The PDK used here is IHP SG13G2 with a modified .lib file: the timing, capacitance and power values were changed, while the .lef, .gds and wire RC files are unchanged. All results below are for the modified .lib, and differ from what the original PDK gives.

--- src/rtl/awb_gain_calc.sv ---
// Gray-world AWB: per-frame RGB sums, serial restoring divide for R/B gains relative to G.
// Optional build macro AWB_SAT_EXCLUDE_EN drops lanes with any saturated component from the sums.
`timescale 1ns/1ps
module awb_gain_calc #(
   parameter int SUBPIXEL_WIDTH = 8,
   parameter int PIXEL_CNT      = 2,
   parameter int ACC_WIDTH      = 32
) (
   input  logic                                i_pclk,
   input  logic                                i_rst,
   input  logic                                i_enable,
   input  logic                                i_vs,
   input  logic                                i_de,
   input  logic                                i_valid,
   input  logic [SUBPIXEL_WIDTH*PIXEL_CNT-1:0] i_r,
   input  logic [SUBPIXEL_WIDTH*PIXEL_CNT-1:0] i_g,
   input  logic [SUBPIXEL_WIDTH*PIXEL_CNT-1:0] i_b,
   output logic [9:0]                          o_red_gain,
   output logic [9:0]                          o_green_gain,
   output logic [9:0]                          o_blue_gain,
   output logic                                o_gain_valid,
   output logic                                o_busy
);

   localparam int REM_W = ACC_WIDTH + 18;

   typedef enum logic [1:0] {IDLE, DIV_R, DIV_B, UPDATE} state_t;

   function automatic logic [ACC_WIDTH-1:0] sat_add(input logic [ACC_WIDTH-1:0] a,
                                                    input logic [ACC_WIDTH-1:0] b);
      logic [ACC_WIDTH:0] s;
      s = {1'b0, a} + {1'b0, b};
      return s[ACC_WIDTH] ? '1 : s[ACC_WIDTH-1:0];
   endfunction

   // Degenerate operands override the shifted-in quotient.
   function automatic logic [9:0] div_result(input logic [ACC_WIDTH-1:0] num_g,
                                             input logic [ACC_WIDTH-1:0] den,
                                             input logic [9:0]           quo);
      if (den == '0 || num_g == '0) return 10'd256;
      if ((REM_W'(num_g) << 8) >= (REM_W'(den) << 10)) return 10'd1023;
      return quo;
   endfunction

   state_t                state_q, state_d;
   logic [3:0]            cnt_q, cnt_d, idx;
   logic [REM_W-1:0]      rem_q, rem_d, rem_nx, den_sh;
   logic [ACC_WIDTH-1:0]  den_q, den_d;
   logic [9:0]            quo_q, quo_d, quo_nx, qr_q, qr_d;
   logic [ACC_WIDTH-1:0]  acc_r_q, acc_g_q, acc_b_q, acc_r_d, acc_g_d, acc_b_d;
   logic [ACC_WIDTH-1:0]  sum_r_q, sum_g_q, sum_b_q, sum_r_d, sum_g_d, sum_b_d;
   logic [ACC_WIDTH-1:0]  lsum_r, lsum_g, lsum_b;
   logic [SUBPIXEL_WIDTH-1:0] lr, lg, lb;
   logic                  keep, qual, frame_edge, take;
   logic                  vs_q, busy_q, valid_q, valid_d;
   logic [9:0]            red_q, red_d, blue_q, blue_d;

   assign qual       = i_de && i_valid;
   assign frame_edge = i_vs && !vs_q;

   always_comb begin
      lsum_r = '0;
      lsum_g = '0;
      lsum_b = '0;
      lr     = '0;
      lg     = '0;
      lb     = '0;
      keep   = 1'b1;
      for (int k = 0; k < PIXEL_CNT; k++) begin
         lr = i_r[k*SUBPIXEL_WIDTH +: SUBPIXEL_WIDTH];
         lg = i_g[k*SUBPIXEL_WIDTH +: SUBPIXEL_WIDTH];
         lb = i_b[k*SUBPIXEL_WIDTH +: SUBPIXEL_WIDTH];
`ifdef AWB_SAT_EXCLUDE_EN
         keep = ~(&lr | &lg | &lb);
`else
         keep = 1'b1;
`endif
         if (keep) begin
            lsum_r = lsum_r + ACC_WIDTH'(lr);
            lsum_g = lsum_g + ACC_WIDTH'(lg);
            lsum_b = lsum_b + ACC_WIDTH'(lb);
         end
      end
   end

   always_comb begin
      acc_r_d = acc_r_q;
      acc_g_d = acc_g_q;
      acc_b_d = acc_b_q;
      if (frame_edge) begin
         acc_r_d = qual ? lsum_r : '0;
         acc_g_d = qual ? lsum_g : '0;
         acc_b_d = qual ? lsum_b : '0;
      end else if (qual) begin
         acc_r_d = sat_add(acc_r_q, lsum_r);
         acc_g_d = sat_add(acc_g_q, lsum_g);
         acc_b_d = sat_add(acc_b_q, lsum_b);
      end
   end

   // One restoring step: quotient bit 9 - cnt.
   always_comb begin
      idx    = 4'd9 - cnt_q;
      den_sh = REM_W'(den_q) << idx;
      take   = rem_q >= den_sh;
      rem_nx = take ? rem_q - den_sh : rem_q;
      quo_nx = {quo_q[8:0], take};
   end

   always_comb begin
      state_d = state_q;
      cnt_d   = cnt_q;
      rem_d   = rem_q;
      den_d   = den_q;
      quo_d   = quo_q;
      qr_d    = qr_q;
      sum_r_d = sum_r_q;
      sum_g_d = sum_g_q;
      sum_b_d = sum_b_q;
      red_d   = red_q;
      blue_d  = blue_q;
      valid_d = 1'b0;
      case (state_q)
         IDLE: begin
            if (frame_edge && i_enable) begin
               sum_r_d = acc_r_q;
               sum_g_d = acc_g_q;
               sum_b_d = acc_b_q;
               rem_d   = REM_W'(acc_g_q) << 8;
               den_d   = acc_r_q;
               cnt_d   = '0;
               quo_d   = '0;
               state_d = DIV_R;
            end
         end
         DIV_R: begin
            rem_d = rem_nx;
            quo_d = quo_nx;
            cnt_d = cnt_q + 4'd1;
            if (cnt_q == 4'd9) begin
               qr_d    = div_result(sum_g_q, sum_r_q, quo_nx);
               rem_d   = REM_W'(sum_g_q) << 8;
               den_d   = sum_b_q;
               quo_d   = '0;
               cnt_d   = '0;
               state_d = DIV_B;
            end
         end
         DIV_B: begin
            rem_d = rem_nx;
            quo_d = quo_nx;
            cnt_d = cnt_q + 4'd1;
            if (cnt_q == 4'd9) begin
               quo_d   = div_result(sum_g_q, sum_b_q, quo_nx);
               cnt_d   = '0;
               state_d = UPDATE;
            end
         end
         UPDATE: begin
            red_d   = qr_q;
            blue_d  = quo_q;
            valid_d = 1'b1;
            state_d = IDLE;
         end
         default: state_d = IDLE;
      endcase
   end

   always_ff @(posedge i_pclk) begin
      if (i_rst) begin
         state_q <= IDLE;
         cnt_q   <= '0;
         rem_q   <= '0;
         den_q   <= '0;
         quo_q   <= '0;
         qr_q    <= '0;
         acc_r_q <= '0;
         acc_g_q <= '0;
         acc_b_q <= '0;
         sum_r_q <= '0;
         sum_g_q <= '0;
         sum_b_q <= '0;
         vs_q    <= 1'b0;
         busy_q  <= 1'b0;
         valid_q <= 1'b0;
         red_q   <= 10'd256;
         blue_q  <= 10'd256;
      end else begin
         state_q <= state_d;
         cnt_q   <= cnt_d;
         rem_q   <= rem_d;
         den_q   <= den_d;
         quo_q   <= quo_d;
         qr_q    <= qr_d;
         acc_r_q <= acc_r_d;
         acc_g_q <= acc_g_d;
         acc_b_q <= acc_b_d;
         sum_r_q <= sum_r_d;
         sum_g_q <= sum_g_d;
         sum_b_q <= sum_b_d;
         vs_q    <= i_vs;
         busy_q  <= (state_q != IDLE);
         valid_q <= valid_d;
         red_q   <= red_d;
         blue_q  <= blue_d;
      end
   end

   assign o_red_gain   = red_q;
   assign o_green_gain = 10'd256;
   assign o_blue_gain  = blue_q;
   assign o_gain_valid = valid_q;
   assign o_busy       = busy_q;

endmodule
--- config.mk ---
export PLATFORM = ihp-sg13g2
export DESIGN_NAME = awb_gain_calc
export DESIGN_NICKNAME = d
export VERILOG_FILES = /design/src/rtl/awb_gain_calc.sv
export SDC_FILE = /design/constraint.sdc
export NUM_CORES = 1
export LEC_CHECK = 0
export ABC_CLOCK_PERIOD_IN_PS = 4350
export BUFFER_PORTS_ARGS = -buffer_cell sg13g2_buf_1
export CAP_MARGIN = 20
export CORE_AREA = 22 22 364 367
export CTS_CLUSTER_DIAMETER = 40
export DETAILED_ROUTE_END_ITERATION = 12
export DIE_AREA = 0 0 386 389
export LIB_FILES = /design/modified/sg13g2_stdcell_typ_1p20V_25C.lib
export SLEW_MARGIN = 0
export SYNTH_ARGS = -nofsm -noshare
export SYNTH_HDL_FRONTEND = slang
export SYNTH_SLANG_ARGS = --single-unit
--- constraint.sdc ---
create_clock -name i_pclk -period 4.35 [get_ports i_pclk]
set_input_delay 0.6525 -clock i_pclk [delete_from_list [all_inputs] [get_ports i_pclk]]
set_output_delay 0.6525 -clock i_pclk [all_outputs]
set_load 0.02 [all_outputs]
--- ihp-sg13g2_excerpts/config.mk ---
# From ihp-sg13g2/config.mk (excerpt)
# The design's config.mk overrides what is set with ?=.
export DONT_USE_CELLS += \
sg13g2_lgcp_1 \
sg13g2_sighold \
sg13g2_slgcp_1 \
sg13g2_dfrbp_2
export MIN_ROUTING_LAYER    ?= Metal2
export MAX_ROUTING_LAYER    ?= Metal5
--- ihp-sg13g2_excerpts/tech.lef ---
# From ihp-sg13g2/lef/sg13g2_tech.lef (excerpt)
LAYER Metal1
  TYPE ROUTING ;
  DIRECTION HORIZONTAL ;
  PITCH 0.42 ;
  WIDTH 0.16 ;
END Metal1
LAYER Metal2
  TYPE ROUTING ;
  DIRECTION VERTICAL ;
  PITCH 0.48 ;
  WIDTH 0.20 ;
END Metal2
LAYER Metal3
  TYPE ROUTING ;
  DIRECTION HORIZONTAL ;
  PITCH 0.42 ;
  WIDTH 0.20 ;
END Metal3
LAYER Metal4
  TYPE ROUTING ;
  DIRECTION VERTICAL ;
  PITCH 0.48 ;
  WIDTH 0.20 ;
END Metal4
LAYER Metal5
  TYPE ROUTING ;
  DIRECTION HORIZONTAL ;
  PITCH 0.42 ;
  WIDTH 0.20 ;
END Metal5
# From ihp-sg13g2/lef/sg13g2_stdcell.lef (excerpt)
SITE CoreSite
  CLASS CORE ;
  SIZE 0.48 BY 3.78 ;
END CoreSite
--- ihp-sg13g2_excerpts/setRC.tcl ---
# From ihp-sg13g2/setRC.tcl (excerpt)
# kohm/um and pF/um, for estimates until the routed wires are extracted.
set_layer_rc -layer Metal2 -resistance 2.53519E-03 -capacitance 1.69121E-04
set_layer_rc -layer Metal3 -resistance 1.54329E-03 -capacitance 1.82832E-04
set_layer_rc -layer Metal4 -resistance 6.31424E-04 -capacitance 1.66454E-04
set_layer_rc -layer Metal5 -resistance 6.84051E-04 -capacitance 8.57431E-05
set_wire_rc -signal -resistance 2.07259E-03 -capacitance 1.73072E-04
set_wire_rc -clock -resistance 2.48603E-03 -capacitance 1.44812E-04
--- ihp-sg13g2_excerpts/modified/cells.lib ---
/* Modified .lib (not the original IHP SG13G2 values) */
/* Excerpt of the modified library that the flow read. Cells: for some kinds of gate, the type with
   the most instances after synthesis of the first run. Some cells of the worst setup path after
   layout of the first run are included. Delay tables are given for some arcs of that path, cut to
   the rows and columns near its slews and loads. Of an arc's conditions, only those that set its
   delay on the path are kept. Further tables are examples, with their first few index points only.
   Everything else is left out. */
/* /design/modified/sg13g2_stdcell_typ_1p20V_25C.lib (modified) */
library (sg13g2_stdcell_typ_1p20V_25C) {
  delay_model : table_lookup;
  capacitive_load_unit (1,pf);
  leakage_power_unit : "1pW";
  time_unit : "1ns";
  voltage_unit : "1V";
  nom_voltage : 1.2;
  power_lut_template (POWER_7x7ds1) {
    variable_1 : input_transition_time;
    variable_2 : total_output_net_capacitance;
  }
  lu_table_template (TIMING_DELAY_7x7ds1) {
    variable_1 : input_net_transition;
    variable_2 : total_output_net_capacitance;
  }
  power_lut_template (passive_POWER_7x1ds1) {
    variable_1 : input_transition_time;
  }
  cell (sg13g2_a21oi_1) {
    area : 9.072;
    cell_leakage_power : 109.898;
    pin (Y) {
      direction : "output";
      function : "!((A1*A2)+B1)";
      max_capacitance : 0.3;
      internal_power () {
        related_pin : "B1";
        rise_power (POWER_7x7ds1) {
          index_1 ("0.0186, 0.0966, 0.174");
          index_2 ("0.001, 0.0234");
          values ( \
            "0.00136696, 0.0016397", \
            "0.00133073, 0.00148801", \
            "0.0014246, 0.00144134" \
          );
        }
      }
    }
    pin (A1) {
      direction : "input";
      capacitance : 0.00274267;
    }
    pin (A2) {
      direction : "input";
      capacitance : 0.00277504;
    }
    pin (B1) {
      direction : "input";
      capacitance : 0.00261924;
    }
  }
  cell (sg13g2_a221oi_1) {
    area : 14.5152;
    pin (Y) {
      direction : "output";
      function : "!((A1*A2)+(B1*B2)+C1)";
      max_capacitance : 0.3;
      timing () {
        related_pin : "B1";
        timing_sense : negative_unate;
        timing_type : combinational;
        when : "(A1 * !A2 * B2 * !C1)";
        cell_fall (TIMING_DELAY_7x7ds1) {
          index_1 ("0.0186, 0.0966");
          index_2 ("0.001, 0.0234, 0.039");
          values ( \
            "0.0461557, 0.141948, 0.207027", \
            "0.0780076, 0.184696, 0.250221" \
          );
        }
      }
    }
    pin (A1) {
      direction : "input";
      capacitance : 0.00269956;
    }
    pin (A2) {
      direction : "input";
      capacitance : 0.00273225;
    }
    pin (B1) {
      direction : "input";
      capacitance : 0.00266132;
    }
    pin (B2) {
      direction : "input";
      capacitance : 0.00274874;
    }
    pin (C1) {
      direction : "input";
      capacitance : 0.00259887;
    }
  }
  cell (sg13g2_and2_1) {
    area : 9.072;
    cell_leakage_power : 126.601;
    pin (X) {
      direction : "output";
      function : "(A*B)";
      max_capacitance : 0.3;
      timing () {
        related_pin : "A";
        timing_sense : positive_unate;
        timing_type : combinational;
        cell_fall (TIMING_DELAY_7x7ds1) {
          index_1 ("0.0966, 0.174");
          index_2 ("0.001, 0.0234");
          values ( \
            "0.135806, 0.222346", \
            "0.167388, 0.256348" \
          );
        }
      }
    }
    pin (A) {
      direction : "input";
      capacitance : 0.00249171;
    }
    pin (B) {
      direction : "input";
      capacitance : 0.0024854;
    }
  }
  cell (sg13g2_buf_1) {
    area : 7.2576;
    cell_leakage_power : 129.071;
    pin (X) {
      direction : "output";
      function : "A";
      max_capacitance : 0.3;
    }
    pin (A) {
      direction : "input";
      capacitance : 0.00203705;
    }
  }
  cell (sg13g2_buf_2) {
    area : 9.072;
    pin (X) {
      direction : "output";
      function : "A";
      max_capacitance : 0.6;
      timing () {
        related_pin : "A";
        timing_sense : positive_unate;
        timing_type : combinational;
        cell_rise (TIMING_DELAY_7x7ds1) {
          index_1 ("0.0186, 0.0966, 0.174, 0.3294");
          index_2 ("0.001, 0.0468, 0.078");
          values ( \
            "0.0728888, 0.164063, 0.220957", \
            "0.121561, 0.21414, 0.270972", \
            "0.153053, 0.247558, 0.304477", \
            "0.19863, 0.298632, 0.354624" \
          );
        }
      }
    }
    pin (A) {
      direction : "input";
      capacitance : 0.00235733;
    }
  }
  cell (sg13g2_dfrbpq_1) {
    area : 48.9888;
    cell_leakage_power : 439.044;
    pin (Q) {
      direction : "output";
      function : "IQ";
      max_capacitance : 0.3;
      timing () {
        related_pin : "CLK";
        timing_sense : non_unate;
        timing_type : rising_edge;
        cell_rise (TIMING_DELAY_7x7ds1) {
          index_1 ("0.0186, 0.0966");
          index_2 ("0.0234, 0.039, 0.0648");
          values ( \
            "0.234849, 0.280764, 0.356947", \
            "0.275284, 0.321322, 0.397125" \
          );
        }
      }
    }
    pin (CLK) {
      direction : "input";
      capacitance : 0.00246502;
      internal_power () {
        rise_power (passive_POWER_7x1ds1) {
          index_1 ("0.0186, 0.0966, 0.174");
          values ( \
            "0.00607574, 0.00586328, 0.00587779" \
          );
        }
      }
    }
    pin (D) {
      direction : "input";
      capacitance : 0.00126346;
    }
    pin (RESET_B) {
      direction : "input";
      capacitance : 0.00452713;
    }
    ff (IQ,IQN) {
      clear : "RESET_B'";
      clocked_on : "CLK";
      next_state : "D";
    }
  }
  cell (sg13g2_inv_1) {
    area : 5.4432;
    cell_leakage_power : 78.754;
    pin (Y) {
      direction : "output";
      function : "!(A)";
      max_capacitance : 0.3;
      timing () {
        related_pin : "A";
        timing_sense : negative_unate;
        timing_type : combinational;
        cell_rise (TIMING_DELAY_7x7ds1) {
          index_1 ("0.0186, 0.0966");
          index_2 ("0.001, 0.0234, 0.039");
          values ( \
            "0.0267341, 0.110366, 0.166578", \
            "0.0517834, 0.165593, 0.224045" \
          );
        }
      }
    }
    pin (A) {
      direction : "input";
      capacitance : 0.0028101;
    }
  }
  cell (sg13g2_mux2_1) {
    area : 18.144;
    cell_leakage_power : 226.632;
    pin (X) {
      direction : "output";
      function : "(!S*A0)+(S*A1)";
      max_capacitance : 0.3;
    }
    pin (A0) {
      direction : "input";
      capacitance : 0.00197419;
    }
    pin (A1) {
      direction : "input";
      capacitance : 0.00204807;
    }
    pin (S) {
      direction : "input";
      capacitance : 0.00358572;
    }
  }
  cell (sg13g2_mux4_1) {
    area : 38.1024;
    pin (X) {
      direction : "output";
      function : "(A0*(!S0*!S1))+(A1*(S0*!S1))+(A2*(!S0*S1))+(A3*(S0*S1))";
      max_capacitance : 0.3;
      timing () {
        related_pin : "S1";
        timing_sense : positive_unate;
        timing_type : combinational;
        when : "(!A1 * A3 * S0)";
        cell_rise (TIMING_DELAY_7x7ds1) {
          index_1 ("0.0966, 0.174");
          index_2 ("0.001, 0.0234");
          values ( \
            "0.142486, 0.252948", \
            "0.170732, 0.28279" \
          );
        }
      }
    }
    pin (A0) {
      direction : "input";
      capacitance : 0.0019755;
    }
    pin (A1) {
      direction : "input";
      capacitance : 0.00195942;
    }
    pin (A2) {
      direction : "input";
      capacitance : 0.00197455;
    }
    pin (A3) {
      direction : "input";
      capacitance : 0.0020184;
    }
    pin (S0) {
      direction : "input";
      capacitance : 0.00585663;
    }
    pin (S1) {
      direction : "input";
      capacitance : 0.00356282;
    }
  }
  cell (sg13g2_nand2_1) {
    area : 7.2576;
    cell_leakage_power : 69.8712;
    pin (Y) {
      direction : "output";
      function : "!(A*B)";
      max_capacitance : 0.3;
      internal_power () {
        related_pin : "B";
        rise_power (POWER_7x7ds1) {
          index_1 ("0.0186, 0.0966");
          index_2 ("0.001, 0.0234, 0.039");
          values ( \
            "0.00128516, 0.00138236, 0.0013661", \
            "0.00118465, 0.00129268, 0.0012961" \
          );
        }
      }
    }
    pin (A) {
      direction : "input";
      capacitance : 0.00291479;
    }
    pin (B) {
      direction : "input";
      capacitance : 0.0030079;
    }
  }
  cell (sg13g2_nand3_1) {
    area : 9.072;
    pin (Y) {
      direction : "output";
      function : "!(A*B*C)";
      max_capacitance : 0.3;
      timing () {
        related_pin : "C";
        timing_sense : negative_unate;
        timing_type : combinational;
        cell_fall (TIMING_DELAY_7x7ds1) {
          index_1 ("0.0966, 0.174");
          index_2 ("0.001, 0.0234");
          values ( \
            "0.0920111, 0.248377", \
            "0.110877, 0.277703" \
          );
        }
      }
    }
    pin (A) {
      direction : "input";
      capacitance : 0.00290857;
    }
    pin (B) {
      direction : "input";
      capacitance : 0.00303958;
    }
    pin (C) {
      direction : "input";
      capacitance : 0.00300896;
    }
  }
  cell (sg13g2_nor2_1) {
    area : 7.2576;
    cell_leakage_power : 57.2172;
    pin (Y) {
      direction : "output";
      function : "!(A+B)";
      max_capacitance : 0.3;
      timing () {
        related_pin : "B";
        timing_sense : negative_unate;
        timing_type : combinational;
        cell_rise (TIMING_DELAY_7x7ds1) {
          index_1 ("0.0186, 0.0966, 0.174");
          index_2 ("0.001, 0.0234, 0.039");
          values ( \
            "0.0425324, 0.201461, 0.309572", \
            "0.069982, 0.243826, 0.352057", \
            "0.084809, 0.283739, 0.393515" \
          );
        }
      }
    }
    pin (A) {
      direction : "input";
      capacitance : 0.00249336;
    }
    pin (B) {
      direction : "input";
      capacitance : 0.00239363;
    }
  }
  cell (sg13g2_o21ai_1) {
    area : 9.072;
    cell_leakage_power : 134.238;
    pin (Y) {
      direction : "output";
      function : "!((A1+A2)*B1)";
      max_capacitance : 0.3;
      timing () {
        related_pin : "A2";
        timing_sense : negative_unate;
        timing_type : combinational;
        cell_rise (TIMING_DELAY_7x7ds1) {
          index_1 ("0.0186, 0.0966, 0.174, 0.3294");
          index_2 ("0.001, 0.0234");
          values ( \
            "0.0549748, 0.203382", \
            "0.0826236, 0.236872", \
            "0.102029, 0.269587", \
            "0.130026, 0.330402" \
          );
        }
      }
    }
    pin (A1) {
      direction : "input";
      capacitance : 0.00300068;
    }
    pin (A2) {
      direction : "input";
      capacitance : 0.00297313;
    }
    pin (B1) {
      direction : "input";
      capacitance : 0.00285657;
    }
  }
  cell (sg13g2_or2_1) {
    area : 9.072;
    cell_leakage_power : 116.044;
    pin (X) {
      direction : "output";
      function : "(A+B)";
      max_capacitance : 0.3;
    }
    pin (A) {
      direction : "input";
      capacitance : 0.00232062;
    }
    pin (B) {
      direction : "input";
      capacitance : 0.00215929;
    }
  }
  cell (sg13g2_or3_1) {
    area : 12.7008;
    pin (X) {
      direction : "output";
      function : "(A+B+C)";
      max_capacitance : 0.3;
      timing () {
        related_pin : "C";
        timing_sense : positive_unate;
        timing_type : combinational;
        cell_fall (TIMING_DELAY_7x7ds1) {
          index_1 ("0.174, 0.3294");
          index_2 ("0.001, 0.0234, 0.039");
          values ( \
            "0.233398, 0.342281, 0.39706", \
            "0.283128, 0.395128, 0.450005" \
          );
        }
      }
    }
    pin (A) {
      direction : "input";
      capacitance : 0.00243858;
    }
    pin (B) {
      direction : "input";
      capacitance : 0.00237597;
    }
    pin (C) {
      direction : "input";
      capacitance : 0.0022589;
    }
  }
  cell (sg13g2_tiehi) {
    area : 7.2576;
    cell_leakage_power : 61.5501;
    pin (L_HI) {
      direction : "output";
      function : "1";
    }
  }
  cell (sg13g2_xnor2_1) {
    area : 14.5152;
    cell_leakage_power : 231.773;
    pin (Y) {
      direction : "output";
      function : "!(A^B)";
      max_capacitance : 0.3;
      timing () {
        related_pin : "A";
        timing_sense : non_unate;
        timing_type : combinational;
        cell_rise (TIMING_DELAY_7x7ds1) {
          index_1 ("0.0186, 0.0966");
          index_2 ("0.001, 0.0234");
          values ( \
            "0.0538521, 0.184551", \
            "0.0811184, 0.216397" \
          );
        }
      }
    }
    pin (A) {
      direction : "input";
      capacitance : 0.0047223;
    }
    pin (B) {
      direction : "input";
      capacitance : 0.00427418;
    }
  }
}
# results with the modified .lib
; After elaboration in Yosys (flattened, before gate mapping)
; Cells that the tools add are included.
[classes]
addsub = 9
n_lt_le_gt_ge = 3
n_eq_ne = 7
shift = 1
mux = 53
n_reduce_logical = 22
[op_table]
columns = op, count
row1 = 32-bit 2-to-1 mux, 11
row2 = 50-bit 2-to-1 mux, 3
row3 = 50-bit case mux with 3 select lines, 1
row4 = 10-bit 2-to-1 mux, 11
row5 = 32-bit by 9-bit adder with 33-bit output, 3
row6 = 32-bit zero test, 3
row7 = 40-bit by 42-bit greater-or-equal comparator with 1-bit output, 2
row8 = 32-bit case mux with 2 select lines, 1
row9 = 50-bit greater-or-equal comparator, 1
row10 = 32-bit by 4-bit << shifter with 50-bit output, 1
row11 = 50-bit subtractor, 1
row12 = 10-bit case mux with 3 select lines, 1
row13 = 8-bit by 8-bit adder with 9-bit output, 3
row14 = 9-bit 2-to-1 mux, 3
row15 = 1-bit 2-to-1 mux, 15
row16 = 4-bit 2-to-1 mux, 2
row17 = 2-bit case mux with 4 select lines, 1
row18 = 4-bit case mux with 2 select lines, 1
row19 = 2-bit AND reduction, 4
row20 = 2-bit nonzero test, 4
row21 = 2-bit 2-to-1 mux, 3
row22 = "2-bit != test, second input constant", 3
row23 = 3-bit AND reduction, 2
row24 = "4-bit by 1-bit adder with 4-bit output, second input constant", 1
row25 = other kinds (10), 14
[totals]
ff_bits = 323
inputBits = 54
out_inout_bits = 32
elab_cells = 112

; Depth between registers and ports, before layout
; Gate-level depths: netlist of the first run.
[logic_depth]
word_depth = 12
mapped_depth = 27
depth_no_buf = 18

; Worst setup path after synthesis of the first run
; OpenSTA, ideal clock, no wires.
[synth_timing]
kind = in2reg
from = input i_g[9]
to = register acc_g_q[5]
setup_ns = 0.146
arrival_time_ns = 3.507
required_ns = 4.204
setup_slack_ns = 0.697
cell_stages = 23
n_path_buf = 6
cell_sequence = buf_8 > a22oi_1 > or3_1 > buf_8 > nand3_1 > a221oi_1 > o21ai_1 > a21oi_1 > nand2_1 > a21o_1 > buf_2 > xnor2_1 > nor3_2 > a21oi_2 > a21oi_2 > or2_1 > buf_2 > or4_1 > buf_8 > and2_1 > buf_4 > and2_2 > a221oi_1
[synth_via]
elab_chain_cells = 5
word_cells_on_any_way = 6
classes_between = 2 x add/sub / 4 x mux
[synth_rtl]
columns = item, line
row1 = start: declaration, 16  ; input logic [SUBPIXEL_WIDTH*PIXEL_CNT-1:0] i_g,
row2 = 8-bit by 8-bit adder with 9-bit output *, 80  ; lsum_g = lsum_g + ACC_WIDTH'(lg);
row3 = 32-bit by 9-bit adder with 33-bit output, 32  ; s = {1'b0, a} + {1'b0, b};
row4 = 32-bit 2-to-1 mux, 33  ; return s[ACC_WIDTH] ? '1 : s[ACC_WIDTH-1:0];
row5 = 32-bit 2-to-1 mux, 94  ; end else if (qual) begin
row6 = 32-bit 2-to-1 mux *, 90  ; if (frame_edge) begin
row7 = end signal: assignment, 196  ; acc_g_q <= acc_g_d;
row8 = end: declaration, 50  ; logic [ACC_WIDTH-1:0] acc_r_q, acc_g_q, acc_b_q, acc_r_d, acc_g_d, acc_b_d;
; Every way passes the cells marked *; elsewhere a longest branch is shown, timed or not. The select of a mux whose other input is x is not followed.
; A chain may end at the register's enable or synchronous reset.

; Worst setup path in the final report of the first run
[layout_timing]
from = register cnt_q[1]
to = register rem_q[29]
[layout_via]
elab_chain_cells = 6
word_cells_on_any_way = 8
classes_between = 2 x add/sub / 1 x order compare / 1 x eq/ne / 1 x shift / 3 x mux
[layout_rtl]
columns = item, line
row1 = start: declaration, 46  ; logic [3:0] cnt_q, cnt_d, idx;
row2 = start signal: assignment, 190  ; cnt_q <= cnt_d;
row3 = 4-bit subtractor, 103  ; idx = 4'd9 - cnt_q;
row4 = 32-bit by 4-bit << shifter with 50-bit output, 104  ; den_sh = REM_W'(den_q) << idx;
row5 = 50-bit subtractor or 50-bit greater-or-equal comparator (tied branches), "106, 105"
row6 = 50-bit 2-to-1 mux, 106  ; rem_nx = take ? rem_q - den_sh : rem_q;
row7 = 50-bit 2-to-1 mux, 140  ; if (cnt_q == 4'd9) begin
row8 = 50-bit case mux with 3 select lines *, 123  ; case (state_q)
row9 = end signal: assignment, 191  ; rem_q <= rem_d;
row10 = end: declaration, 47  ; logic [REM_W-1:0] rem_q, rem_d, rem_nx, den_sh;
; Every way passes the cells marked *; elsewhere a longest branch is shown, timed or not.

; Cells and area after synthesis of the first run, for the excerpt's cell types
[synth_cells_by_type]
columns = lib_cell, count, area_um2
row1 = nand2_1, 448, 3251.4
row2 = buf_1, 395, 2866.8
row3 = a21oi_1, 374, 3392.9
row4 = dfrbpq_1, 323, 15823.4
row5 = nor2_1, 256, 1857.9
row6 = o21ai_1, 232, 2104.7
row7 = inv_1, 121, 658.6
row8 = xnor2_1, 95, 1378.9
row9 = a221oi_1, 83, 1204.8
row10 = mux2_1, 81, 1469.7
row11 = and2_1, 80, 725.8
row12 = buf_2, 79, 716.7
row13 = nand3_1, 60, 544.3
row14 = mux4_1, 39, 1486.0
row15 = or2_1, 21, 190.5
row16 = or3_1, 17, 215.9
row17 = tiehi, 1, 7.3
row18 = types not in the excerpt (27), 723, 8579.5
row19 = total, 3428, 46475.0

; Worst setup path after layout of the first run, arc by arc
; Loads are pin plus wire capacitance. Wire resistance can move a delay away from a plain table lookup.
[layout_launch]
kind = reg2reg
launch_clk_at_ns = 0.4281
[layout_arcs]
columns = lib_cell, pins, edge_in_out, wire_delay_in_ns, input_transition_ns, fanout, output_load_pF, arc_delay_ns
row1 = dfrbpq_1, CLK to Q, rise to rise, 0.0000, 0.0273, 5, 0.0300, 0.2585
row2 = buf_8, A to X, rise to rise, 0.0000, 0.1346, 8, 0.0302, 0.1526
row3 = buf_1, A to X, rise to rise, 0.0003, 0.0428, 8, 0.0416, 0.2294
row4 = buf_2, A to X, rise to rise, 0.0003, 0.2267, 8, 0.0331, 0.2359
row5 = mux4_1, S1 to X, rise to rise, 0.0004, 0.1051, 2, 0.0136, 0.2075
row6 = nand3_1, C to Y, rise to fall, 0.0002, 0.1045, 2, 0.0115, 0.1678
row7 = and3_1, C to X, fall to fall, 0.0002, 0.1523, 4, 0.0248, 0.2863
row8 = o21ai_1, A1 to Y, fall to rise, 0.0007, 0.1288, 4, 0.0184, 0.2168
row9 = nand4_1, A to Y, rise to fall, 0.0002, 0.2002, 4, 0.0141, 0.2518
row10 = or3_1, C to X, fall to fall, 0.0000, 0.2299, 3, 0.0142, 0.3158
row11 = nand2b_1, A_N to Y, fall to fall, 0.0002, 0.1006, 1, 0.0030, 0.1162
row12 = nor2_1, B to Y, fall to rise, 0.0000, 0.0562, 1, 0.0038, 0.0768
row13 = a221oi_1, B1 to Y, rise to fall, 0.0000, 0.0725, 2, 0.0133, 0.1247
row14 = o21ai_1, A2 to Y, fall to rise, 0.0003, 0.1236, 3, 0.0108, 0.1589
row15 = a21o_2, A1 to X, rise to rise, 0.0001, 0.1380, 5, 0.0308, 0.1915
row16 = buf_8, A to X, rise to rise, 0.0003, 0.0795, 8, 0.0585, 0.1399
row17 = buf_8, A to X, rise to rise, 0.0002, 0.0557, 2, 0.0160, 0.1036
row18 = buf_2, A to X, rise to rise, 0.0001, 0.0300, 8, 0.0482, 0.1736
row19 = buf_1, A to X, rise to rise, 0.0003, 0.1364, 2, 0.0096, 0.1551
row20 = nand4_1, C to Y, rise to fall, 0.0001, 0.0659, 1, 0.0032, 0.1253
row21 = and2_1, A to X, fall to fall, 0.0000, 0.1002, 1, 0.0032, 0.1458
row22 = a21oi_1, A1 to Y, fall to rise, 0.0000, 0.0367, 1, 0.0017, 0.0576
[layout_path_end]
arrival_time_ns = 4.3236
required_ns = 4.6396
setup_slack_ns = 0.3161

# results with the modified .lib
==> results.md, run 1 <==
* CTS Hold Bufs at 0
* Worst Path Required at 4640 ps
* Worst slew pin tran at 658 ps
* Post-Syn Area per Cell at 13.6 um^2
* Fin. max-slew vios at 0
* Vias in the first global route at 22942
* Fill cells at 7181
* Final setup viols at 0
* Max Root-Sink Buffers at 3
* Critical path type: reg2reg
* Ant diodes at 0
* Metal2 Routed Length at 50.8 mm
* Top cell type's share of synthesized area at 34.0%
* Cell internal pwr at 5880 uW
* #FFs+latches synth at 323
* Hold path cells at 2
* Hold EP: qr_q[5]
* Worst vdd ir at 5.47 mV
* Area contributors post-synth: dfrbpq_1 34%, a21oi_1 7.3%, nand2_1 7.0%
* Seq pwr share at 25.0%
* GRT Total Usage at 8.60%
* Worst hold path type: reg2reg
* DIE HEIGHT at 389 um
* Combinational share of power at 37.2%
* Reg2Reg Setup Slack at 320 ps
* Switch Pwr at 3820 uW
* Final HPWL DP at 80.2 mm
* Tmin final at 4030 ps
* Area leader, netlist: dfrbpq_1
* Metal4 Wirelength at 4.99 mm
* RR Startpoint: cnt_q[1]
* # DRC at 0
* H-tree Lvls at 4
* CTS Sinks at 323
* Share of cells above drive strength 1 at 6.17%
* Ys flop type: dfrbpq_1
* Iter 0 DRT Violations at 1190
* Largest net degree at the start of global routing at 17
* P per Cell Area at 185 nW/um^2
* CTS buffer count at 102
* Outcome: finished, violations left
* Top-level I/O count at 86
* Root buf cell: buf_16
* CP Launch Type: register
* Worst reg2reg path endpoint: rem_q[29]
* Endpoints failing hold at 0
* Sw Ratio at 39.4%
* Pre-antenna DRT Iters at 5
* GP Congestion at 0.516
* Clock group share of total power at 37.8%
* Total grt overflow at 0
* Library cells used by synthesis at 44
* # nets final at 3746
* Gate Count Post-Synth at 3428
* Drt wl/cell at 26.8 um
* Core box area at 118000 um^2
* Ys Warns at 1
* Max_cap viols at 0
* Initial antenna violation count at 1
* Routed WL at 101 mm
* Fin crit share at 92.7%
* Slew margin rel. at 73.8%
* Die ar. at 150000 um^2
* R2R depth at 21
* Endpoint type of the worst setup path: register
* Max Fclk at 248 MHz
* Failing checks: max-fanout violations
* Routed Antenna Nets at 0
* Most frequent cells in the layout: 448 x nand2_1, 374 x a21oi_1, 334 x buf_1
* DR WL Metal3 at 44.8 mm
* Sequential area share after synthesis at 34.0%
* Max-fanout violation count at 1
* Top Layer Used: Metal5
* Die Span X at 386 um
* Via count at 23416
* P_leak at 4.55 uW
* Vias/cell at 6.23
* N_taps at 0
* Clock Latency Late Sink at 460 ps
* FP Rows at 91
* Maximum fanout along the worst path at 8
* Initial Util at 39.5%
* CTS tree: built
* Worst hold start: qr_q[5]
* Port-buffer cells at 75
* WP data arrival at 4320 ps
* Final instance area at 52500 um^2
* Dpl cell area at 46700 um^2
* WHS at 298 ps
* Most common cell after layout, fill and taps aside: nand2_1
* P&R area growth vs syn at 13.0%
* First-pass GRT wire length at 155 mm
* Final Skew at 37.4 ps
* Mapped cell area at 46500 um^2
* Clock Pin Slew Worst Setup and Hold Paths at 30 ps
Yosys cell counts (4+ instances only):
library cell and instances:
nand2b_1 111, nor3_2 7, and2_1 80, buf_2 79, xor2_1 39, nand3b_1 16
nor2_1 256, nand2_1 448, o21ai_1 232, nor2b_1 79, nor2_2 10, mux4_1 39
and3_1 27, nand4_1 39, nor4_1 47, xnor2_1 95, buf_4 31, a21oi_2 9
or4_1 4, buf_8 28, buf_1 395, or3_1 17, nor4_2 4, a21oi_1 374
a21o_1 60, and4_1 25, mux2_1 81, buf_16 6, a22oi_1 70, dfrbpq_1 323
nor3_1 99, nand3_1 60, a221oi_1 83, inv_1 121, or2_1 21
timing repair:
item                                    in CTS  in global routing
resized for setup                            0                 16
endpoints found under the setup margin       0                 41
setup buffers                                0                 15
power groups by stage:
stage	Combinational, uW	Clock [uW]	Sequential, uW
after floorplan	2790	0	2350
after global placement	3400	0	2440
after detailed placement	3480	0	2450
after CTS	3520	3690	2430
after global routing	4030	3840	2440
final	3610	3670	2430
metrics by stage:
| stage | TNS [ps] | utilization, % | std cells | setup WS, ps | power, uW |
|---|---|---|---|---|---|
| after floorplan | 0 | - | 3759 | 697 | 5140 |
| after global placement | 0 | 39.7 | 3572 | 226 | 5850 |
| after detailed placement | 0 | 39.7 | 3573 | 90.0 | 5930 |
| after CTS | 0 | 44.6 | 3745 | 4.80 | 9630 |
| after global routing | -10.3 | 44.7 | 3760 | -6.10 | 10300 |
| final | 0 | 44.7 | 3760 | 316 | 9700 |
cells by family (layout without fill, tap and decap cells):
| kind of cell | Yosys count | count (layout) | synth area share [%] |
|---|---|---|---|
| AOI/OAI and AO/OA | 829 | 829 | 18.0 |
| muxes | 122 | 122 | 6.45 |
| buffers and inverters | 663 | 664 | 12.2 |
| DFF | 323 | 323 | 34.0 |
| other | 2 | 333 | 0.0312 |
| and+or+nand+nor | 1355 | 1355 | 25.1 |
| xor gates and xnor gates | 134 | 134 | 4.19 |
state kept, by name, summed over array words and instances, names as in the netlist, 4 cells and up:
register	flops
sum_b_q	32
acc_r_q	32
rem_q	50
o_red_gain	10
acc_b_q	32
sum_r_q	32
sum_g_q	32
den_q	32
qr_q	10
cnt_q	4
acc_g_q	32
quo_q	10
o_blue_gain	10
critical path, cell delays in order (launching register included):
cell      delay (ps)
dfrbpq_1         260
buf_8            150
buf_1            230
buf_2            240
mux4_1           210
nand3_1          170
and3_1           290
o21ai_1          220
nand4_1          250
or3_1            320
nand2b_1         120
nor2_1            80
a221oi_1         120
o21ai_1          160
a21o_2           190
buf_8            140
buf_8            100
buf_2            170
buf_1            160
nand4_1          130
and2_1           150
a21oi_1           60
cell type report:
cell class / instances / area (um^2) / area share (%)
Multi-Input combinational cell: 2440 / 25000 / 47.6
Sequential cell: 323 / 15800 / 30.1
Clock buffer: 122 / 5340 / 10.2
Timing Repair Buffer: 368 / 2890 / 5.51
Tie cell: 333 / 2420 / 4.60
Inverter: 124 / 684 / 1.30
Clock inverter: 50 / 368 / 0.701
how the worst max path moves through the flow:
stage	cells after the start	startpoint	endpoint	slack (ps)
after floorplan	23	i_g[9]	acc_g_q[5]	700
after global placement	20	i_b[0]	acc_b_q[20]	230
after detailed placement	20	cnt_q[0]	rem_q[29]	90
after CTS	20	cnt_q[0]	rem_q[29]	5
after global routing	22	cnt_q[1]	rem_q[34]	-6
final	21	cnt_q[1]	rem_q[29]	320
routing by layer:
metal	up-vias	global-route usage, %
Metal1	12108	-
Metal5	-	0
Metal2	10621	20.5
Metal4	12	0.355
Metal3	675	14.2
(Power assumes the default switching activity.)
==> run 2: changes to the inputs <==
- ABC_CLOCK_PERIOD_IN_PS: 4350 -> 4100
- clock period: 4.35 -> 4.1 ns (I/O delays scaled with it)
# results with the modified .lib
==> run 2 against run 1 <==
Effect of this change: routed wire length grew 0.37%; utilization hardly changed; final area barely moved; the flow still finishes with violations (max-fanout violations).
==> results.md, run 2 (synthesis results as in run 1) <==
* Outcome: finished, violations left
* Failing checks: max-fanout violations
* Switch Pwr at 3910 uW (+2.3%)
* Core Util, Final at 44.7% (about the same)
* Combinational share of power at 39.2% (+2.0 points)
* Hold path cells at 2 (unchanged)
* Final Skew at 44.8 ps (+7.34 ps)
* Endpoint type of the worst setup path: register
* Routed WL at 101 mm (+0.37%)
* Fin crit share at 93.6% (+0.86 points)
* CTS Sinks at 323 (unchanged)
* Crit-path max cell delay at 410 ps (+90 ps)
* Clock group share of total power at 34.8% (-3.0 points)
* # DRC at 0 (unchanged)
* Root buf cell: buf_16
* Port-buffer cells at 75 (unchanged)
* Largest register FFs at 50 (unchanged)
* Max_cap viols at 0 (unchanged)
* Initial Util at 39.5% (unchanged)
* Final setup viols at 0 (unchanged)
* Finished Layout Cells at 3807 (+1.3%)
* Worst hold path type: reg2reg
* Endpoints failing hold at 0 (unchanged)
* Metal2 Routed Length at 51.4 mm (+1.2%)
* Seq pwr share at 26.0% (+1.0 points)
* Slew margin rel. at 73.5% (-0.26 points)
* Via count at 23512 (+0.41%)
* Die Span X at 386 um (unchanged)
* Most frequent cells in the layout: 446 x nand2_1, 380 x buf_1, 373 x a21oi_1
* Share of cells above drive strength 1 at 6.41% (+0.24 points)
* First-pass GRT wire length at 155 mm (+0.16%)
* Largest delay contributor family on the critical path: simple AND/OR/NAND/NOR gates
* Drt wl/cell at 26.6 um (-0.87%)
* N_taps at 0 (unchanged)
* Top-level I/O count at 86 (unchanged)
* P_leak at 4.54 uW (-0.12%)
* GP Congestion at 0.515 (-0.19%)
* GRT Total Usage at 8.63% (+0.031 points)
* Critical path type: reg2reg
* CP Launch Type: register
* Tmin final at 3840 ps (-197 ps)
* Clock Pin Slew Worst Setup and Hold Paths at 30 ps (about the same)
* Max Fclk at 261 MHz (+5.1%)
* FP Rows at 91 (unchanged)
* Routed Antenna Nets at 0 (unchanged)
* Fill cells at 7175 (-0.084%)
* Iter 0 DRT Violations at 1342 (+13%)
* Sw Ratio at 39.5% (+0.13 points)
* Slowest cell on crit path: mux4_1
* Crit path buf inv count at 6 (-1)
* Most used cell, CP: buf_1
* Worst slew pin tran at 664 ps (+6.48 ps)
* Top reg by flops: rem_q
* Cell internal pwr at 5980 uW (+1.7%)
* Vias/cell at 6.18 (-0.83%)
* Core box area at 118000 um^2 (unchanged)
* Most common cell after layout, fill and taps aside: nand2_1
* Maximum fanout along the worst path at 7 (-1)
* Total power at 9890 uW (+2.0%)
* Total grt overflow at 0 (unchanged)
* Max-fanout violation count at 1 (unchanged)
* # nets final at 3804 (+1.5%)
* CTS buffer count at 97 (-4.9%)
* Critical-path cell list: buf_8 > buf_2 > buf_1 > mux4_1 > nand3_1 > and3_1 > or3_1 > nand4_1 > or3_1 > nand2b_1 > nor2_1 > a221oi_1 > o21ai_1 > a21o_2 > buf_1 > buf_1 > buf_1 > nand4_1 > xor2_1 > nor3_1
* WP data arrival at 4150 ps (-170 ps)
* DIE HEIGHT at 389 um (unchanged)
* Final HPWL DP at 81.2 mm (+1.3%)
* Ant diodes at 0 (unchanged)
* Pre-antenna DRT Iters at 5 (unchanged)
* Clock Latency Late Sink at 460 ps (about the same)
* DR WL Metal3 at 45.2 mm (+0.77%)
* Crit path depth at 20 (-4.8%)
* Largest net degree at the start of global routing at 17 (unchanged)
* Die ar. at 150000 um^2 (unchanged)
* P per Cell Area at 188 nW/um^2 (+1.9%)
* Vias in the first global route at 23062 (+0.52%)
* Initial antenna violation count at 0 (-1)
* P&R area growth vs syn at 13.1% (about the same)
* Worst Path Required at 4410 ps (-230 ps)
* Max Root-Sink Buffers at 3 (unchanged)
* Worst vdd ir at 14.3 mV (+160%)
* CTS tree: built
* H-tree Lvls at 4 (unchanged)
* Cells after DPL at 3634 (+1.7%)
* R2R depth at 20 (-4.8%)
* Metal4 Wirelength at 4.52 mm (-9.3%)
* Fin. max-slew vios at 0 (unchanged)
## run 2: cell types whose count changed in the layout (fill, tap and decap cells not counted), sizes merged
cell  previous run  this run
inv            174       175
buf            490       536
## run 2: through the flow
stage / TNS (ps) / setup slack, ps / cell area [um^2] / hold slack, ps
detailed placement: 0 / 64.3 / 47300 / 291
finish: 0 / 263 / 52500 / 297
CTS: 0 / 47.5 / 52200 / 299
floorplan: 0 / 484 / 48900 / 275
global route: -18.2 / -17.8 / 52500 / 313
global placement: 0 / 171 / 47300 / 284
## run 2: worst paths after layout
path / startpoint / to / slack (ps)
worst min register to register: qr_q[4] / qr_q[4] / 300
worst min-delay path: qr_q[4] / qr_q[4] / 300
worst max register to register: cnt_q[0] / rem_q[0] / 260
worst max-delay path: cnt_q[0] / rem_q[0] / 260
## run 2: area by class of cell
| cell class | count | area [um^2] | area share, % |
|---|---|---|---|
| Clock buffer | 105 | 4590 | 8.73 |
| Clock inverter | 51 | 374 | 0.711 |
| Inverter | 124 | 684 | 1.30 |
| Multi-Input combinational cell | 2440 | 25100 | 47.7 |
| Sequential cell | 323 | 15800 | 30.1 |
| Tie cell | 333 | 2420 | 4.60 |
| Timing Repair Buffer | 431 | 3570 | 6.80 |
## run 2: timing repair
action	4_1_cts	5_1_grt
endpoints found under the setup margin	1	48
hold buffers	0	0
cloned	0	0
resized for setup	1	43
pin swaps	0	17
setup buffers	0	18
## run 2: power by group through the flow
stage                     clock (uW)  combinational, uW  sequential, uW
final                           3440               3880            2570
after global routing            3620               4320            2590
after CTS                       3470               3770            2570
after detailed placement           0               3750            2600
after global placement             0               3690            2590
after floorplan                    0               2960            2500
## run 2: routing by layer
metal   part of all wire [%]  vias to the layer above  global-route usage [%]
Metal5               0.00099                        -                       0
Metal4                   4.5                        2                   0.178
Metal3                    45                      596                    14.2
Metal2                    51                    10705                    20.8
Metal1                     -                    12209                       -
## run 2: worst reg2reg max path: stages (launching register included)
cell and delay, ps:
dfrbpq_2 250, buf_8 140, buf_2 140, buf_1 210, mux4_1 410, nand3_1 90, and3_1 280, or3_1 210
nand4_1 160, or3_1 270, nand2b_1 110, nor2_1 80, a221oi_1 120, o21ai_1 190, a21o_2 180, buf_1 120
buf_1 120, buf_1 180, nand4_1 170, xor2_1 140, nor3_1 100
==> run 3: changes to the inputs <==
- PLACE_DENSITY: not set -> 0.67
# results with the modified .lib
==> run 3 against run 2 <==
Effect of this change: the flow still finishes with violations (max-fanout violations); clock skew shrank 10 ps; utilization shrank 0.18 points; final area decreased by 0.39%; count of clock-buffer cells in the layout is 3 higher; combinational power fell by 2%; sequential cell count did not move; critical path depth grew 1; sequential power hardly changed; largest cell class unchanged; largest power group unchanged; highest routed layer unchanged.
==> results.md, run 3 (synthesis results as in run 1) <==
* Outcome: finished, violations left
* Failing checks: max-fanout violations
* Clock Latency Late Sink at 460 ps (about the same)
* Crit-path max cell delay at 270 ps (-140 ps)
* Seq pwr share at 26.1% (about the same)
* Largest register FFs at 50 (unchanged)
* Max_cap viols at 0 (unchanged)
* Drt wl/cell at 26.5 um (-0.31%)
* Most used cell, CP: a221oi_1
* Max-fanout violation count at 1 (unchanged)
* Final setup viols at 0 (unchanged)
* Crit path buf inv count at 4 (-2)
* Vias in the first global route at 22772 (-1.3%)
* Via count at 23487 (-0.11%)
* Max Fclk at 259 MHz (-0.72%)
* CP Launch Type: register
* Final Skew at 34.3 ps (-10.4 ps)
* Routed Antenna Nets at 0 (unchanged)
* Critical-path cell list: buf_1 > buf_2 > and3_1 > a221oi_1 > nand2b_1 > a221oi_1 > a221oi_1 > buf_2 > a221oi_1 > buf_1 > a21o_1 > a21oi_2 > nor4_2 > o21ai_1 > a22oi_1 > nand2_1 > a21o_1 > a21oi_1 > xnor2_1 > mux2_1 > a21oi_1
* Fill cells at 7191 (+0.22%)
* GRT Total Usage at 8.58% (-0.042 points)
* Die Span X at 386 um (unchanged)
* Share of cells above drive strength 1 at 6.06% (-0.35 points)
* N_taps at 0 (unchanged)
* Fin crit share at 94.3% (+0.68 points)
* Maximum fanout along the worst path at 7 (unchanged)
* Total grt overflow at 0 (unchanged)
* Max Root-Sink Buffers at 3 (unchanged)
* Routed WL at 100 mm (-0.65%)
* CTS Hold Bufs at 0 (unchanged)
* Metal2 Routed Length at 51.4 mm (-0.13%)
* Clock group share of total power at 35.2% (+0.4 points)
* WP data arrival at 4180 ps (+30 ps)
* Ant diodes at 0 (unchanged)
* Port-buffer cells at 75 (unchanged)
* Vias/cell at 6.19 (+0.24%)
* Top Layer Used: Metal5
* GP Congestion at 0.514 (about the same)
* Sw Ratio at 39.8% (+0.29 points)
* Metal4 Wirelength at 4.32 mm (-4.5%)
* DIE HEIGHT at 389 um (unchanged)
* Initial Util at 39.5% (unchanged)
* Tmin final at 3870 ps (+27.9 ps)
* # DRC at 0 (unchanged)
* Fin. max-slew vios at 0 (unchanged)
* Slew margin rel. at 74.6% (+1.1 points)
* CTS tree: built
* Worst slew pin tran at 637 ps (-27.6 ps)
* Worst hold path type: reg2reg
* Clock Pin Slew Worst Setup and Hold Paths at 30 ps (about the same)
* Die ar. at 150000 um^2 (unchanged)
* Endpoints failing hold at 0 (unchanged)
* Iter 0 DRT Violations at 1328 (-1.0%)
* Critical path type: reg2reg
* CTS buffer count at 93 (-4.1%)
* Most frequent cells in the layout: 447 x nand2_1, 378 x buf_1, 374 x a21oi_1
* Most common cell after layout, fill and taps aside: nand2_1
* Largest delay contributor family on the critical path: compound AO/OA/AOI/OAI gates
* Worst vdd ir at 11.2 mV (-22%)
* First-pass GRT wire length at 154 mm (-0.41%)
* P_leak at 4.55 uW (+0.16%)
* P per Cell Area at 188 nW/um^2 (-0.12%)
* Top-level I/O count at 86 (unchanged)
* Root buf cell: buf_16
* Worst Path Required at 4420 ps (about the same)
* Final HPWL DP at 79.8 mm (-1.7%)
* FP Rows at 91 (unchanged)
* Endpoint type of the worst setup path: register
* DR WL Metal3 at 44.7 mm (-0.93%)
* Initial antenna violation count at 0 (unchanged)
* Setup TNS at 0 ps (unchanged)
* WHS at 298 ps (+1.02 ps)
* Core box area at 118000 um^2 (unchanged)
* Slowest cell on crit path: nor4_2
* Largest net degree at the start of global routing at 17 (unchanged)
* CTS Sinks at 323 (unchanged)
* Combinational share of power at 38.7% (-0.5 points)
* Pre-antenna DRT Iters at 4 (-1)
* H-tree Lvls at 4 (unchanged)
* P&R area growth vs syn at 12.6%
* Cell internal pwr at 5920 uW (-0.98%)
* Switch Pwr at 3920 uW (+0.22%)
* Reg2Reg Setup Slack at 230 ps (-30 ps)
* # nets final at 3790 (-0.37%)
* Top reg by flops: rem_q
[run 3: cell types whose count changed in the layout (fill, tap and decap cells not counted), sizes merged]
cell,previous run,this run
buf,536,529
inv,175,169
[run 3: worst paths after layout]
check	cells past startpoint	endpoint	start
max	21	rem_q[45]	cnt_q[0]
min	2	qr_q[9]	qr_q[9]
max reg2reg	21	rem_q[45]	cnt_q[0]
min reg2reg	2	qr_q[9]	qr_q[9]
[run 3: layout make-up]
class | count | area [um^2] | area share [%]
multi-input cells | 2440 | 25000 | 47.8
inverters | 124 | 684 | 1.31
clock inverters | 45 | 323 | 0.617
tie cells | 333 | 2420 | 4.62
clock buffers | 108 | 4660 | 8.90
flip-flops and latches | 323 | 15800 | 30.2
repair buffers | 421 | 3400 | 6.49
[run 3: through the flow]
stage	power (uW)	util, %	worst slack [ps]	instances	area (um^2)
floorplan	5460	-	484	3759	48900
global placement	6210	40.1	105	3626	47200
detailed placement	6260	40.1	47.5	3626	47200
CTS	9760	44.4	169	3779	52100
global route	10500	44.5	-8.30	3794	52300
finish	9840	44.5	235	3794	52300
[run 3: worst register-to-register path: cells and delay by family, from the launching register on]
family	cells	stage delay (ps)
AOI/OAI and AO/OA	11	1530
xor gates and xnor gates	1	100
buffers and inverters	4	760
DFF	1	260
muxes	1	250
and+or+nand+nor	4	820
[run 3: layer usage]
layer | vias to the layer above | track usage (%)
Metal4 | 7 | 0.153
Metal2 | 10687 | 20.8
Metal1 | 12176 | -
Metal3 | 617 | 14.0
Metal5 | - | 0
[run 3: power groups by stage]
stage	clock network, uW	logic, uW	registers (uW)
2_1_floorplan	0	2960	2500
3_3_place_gp	0	3620	2590
3_5_place_dp	0	3660	2600
4_1_cts	3490	3690	2580
5_1_grt	3650	4240	2590
6_report	3460	3810	2570
[run 3: repair_timing]
| item | 4_1_cts | 5_1_grt |
|---|---|---|
| gates resized for setup | 0 | 20 |
| endpoints found under the hold margin | 0 | 0 |
| endpoints found under the setup margin | 0 | 42 |
| setup buffers | 0 | 16 |
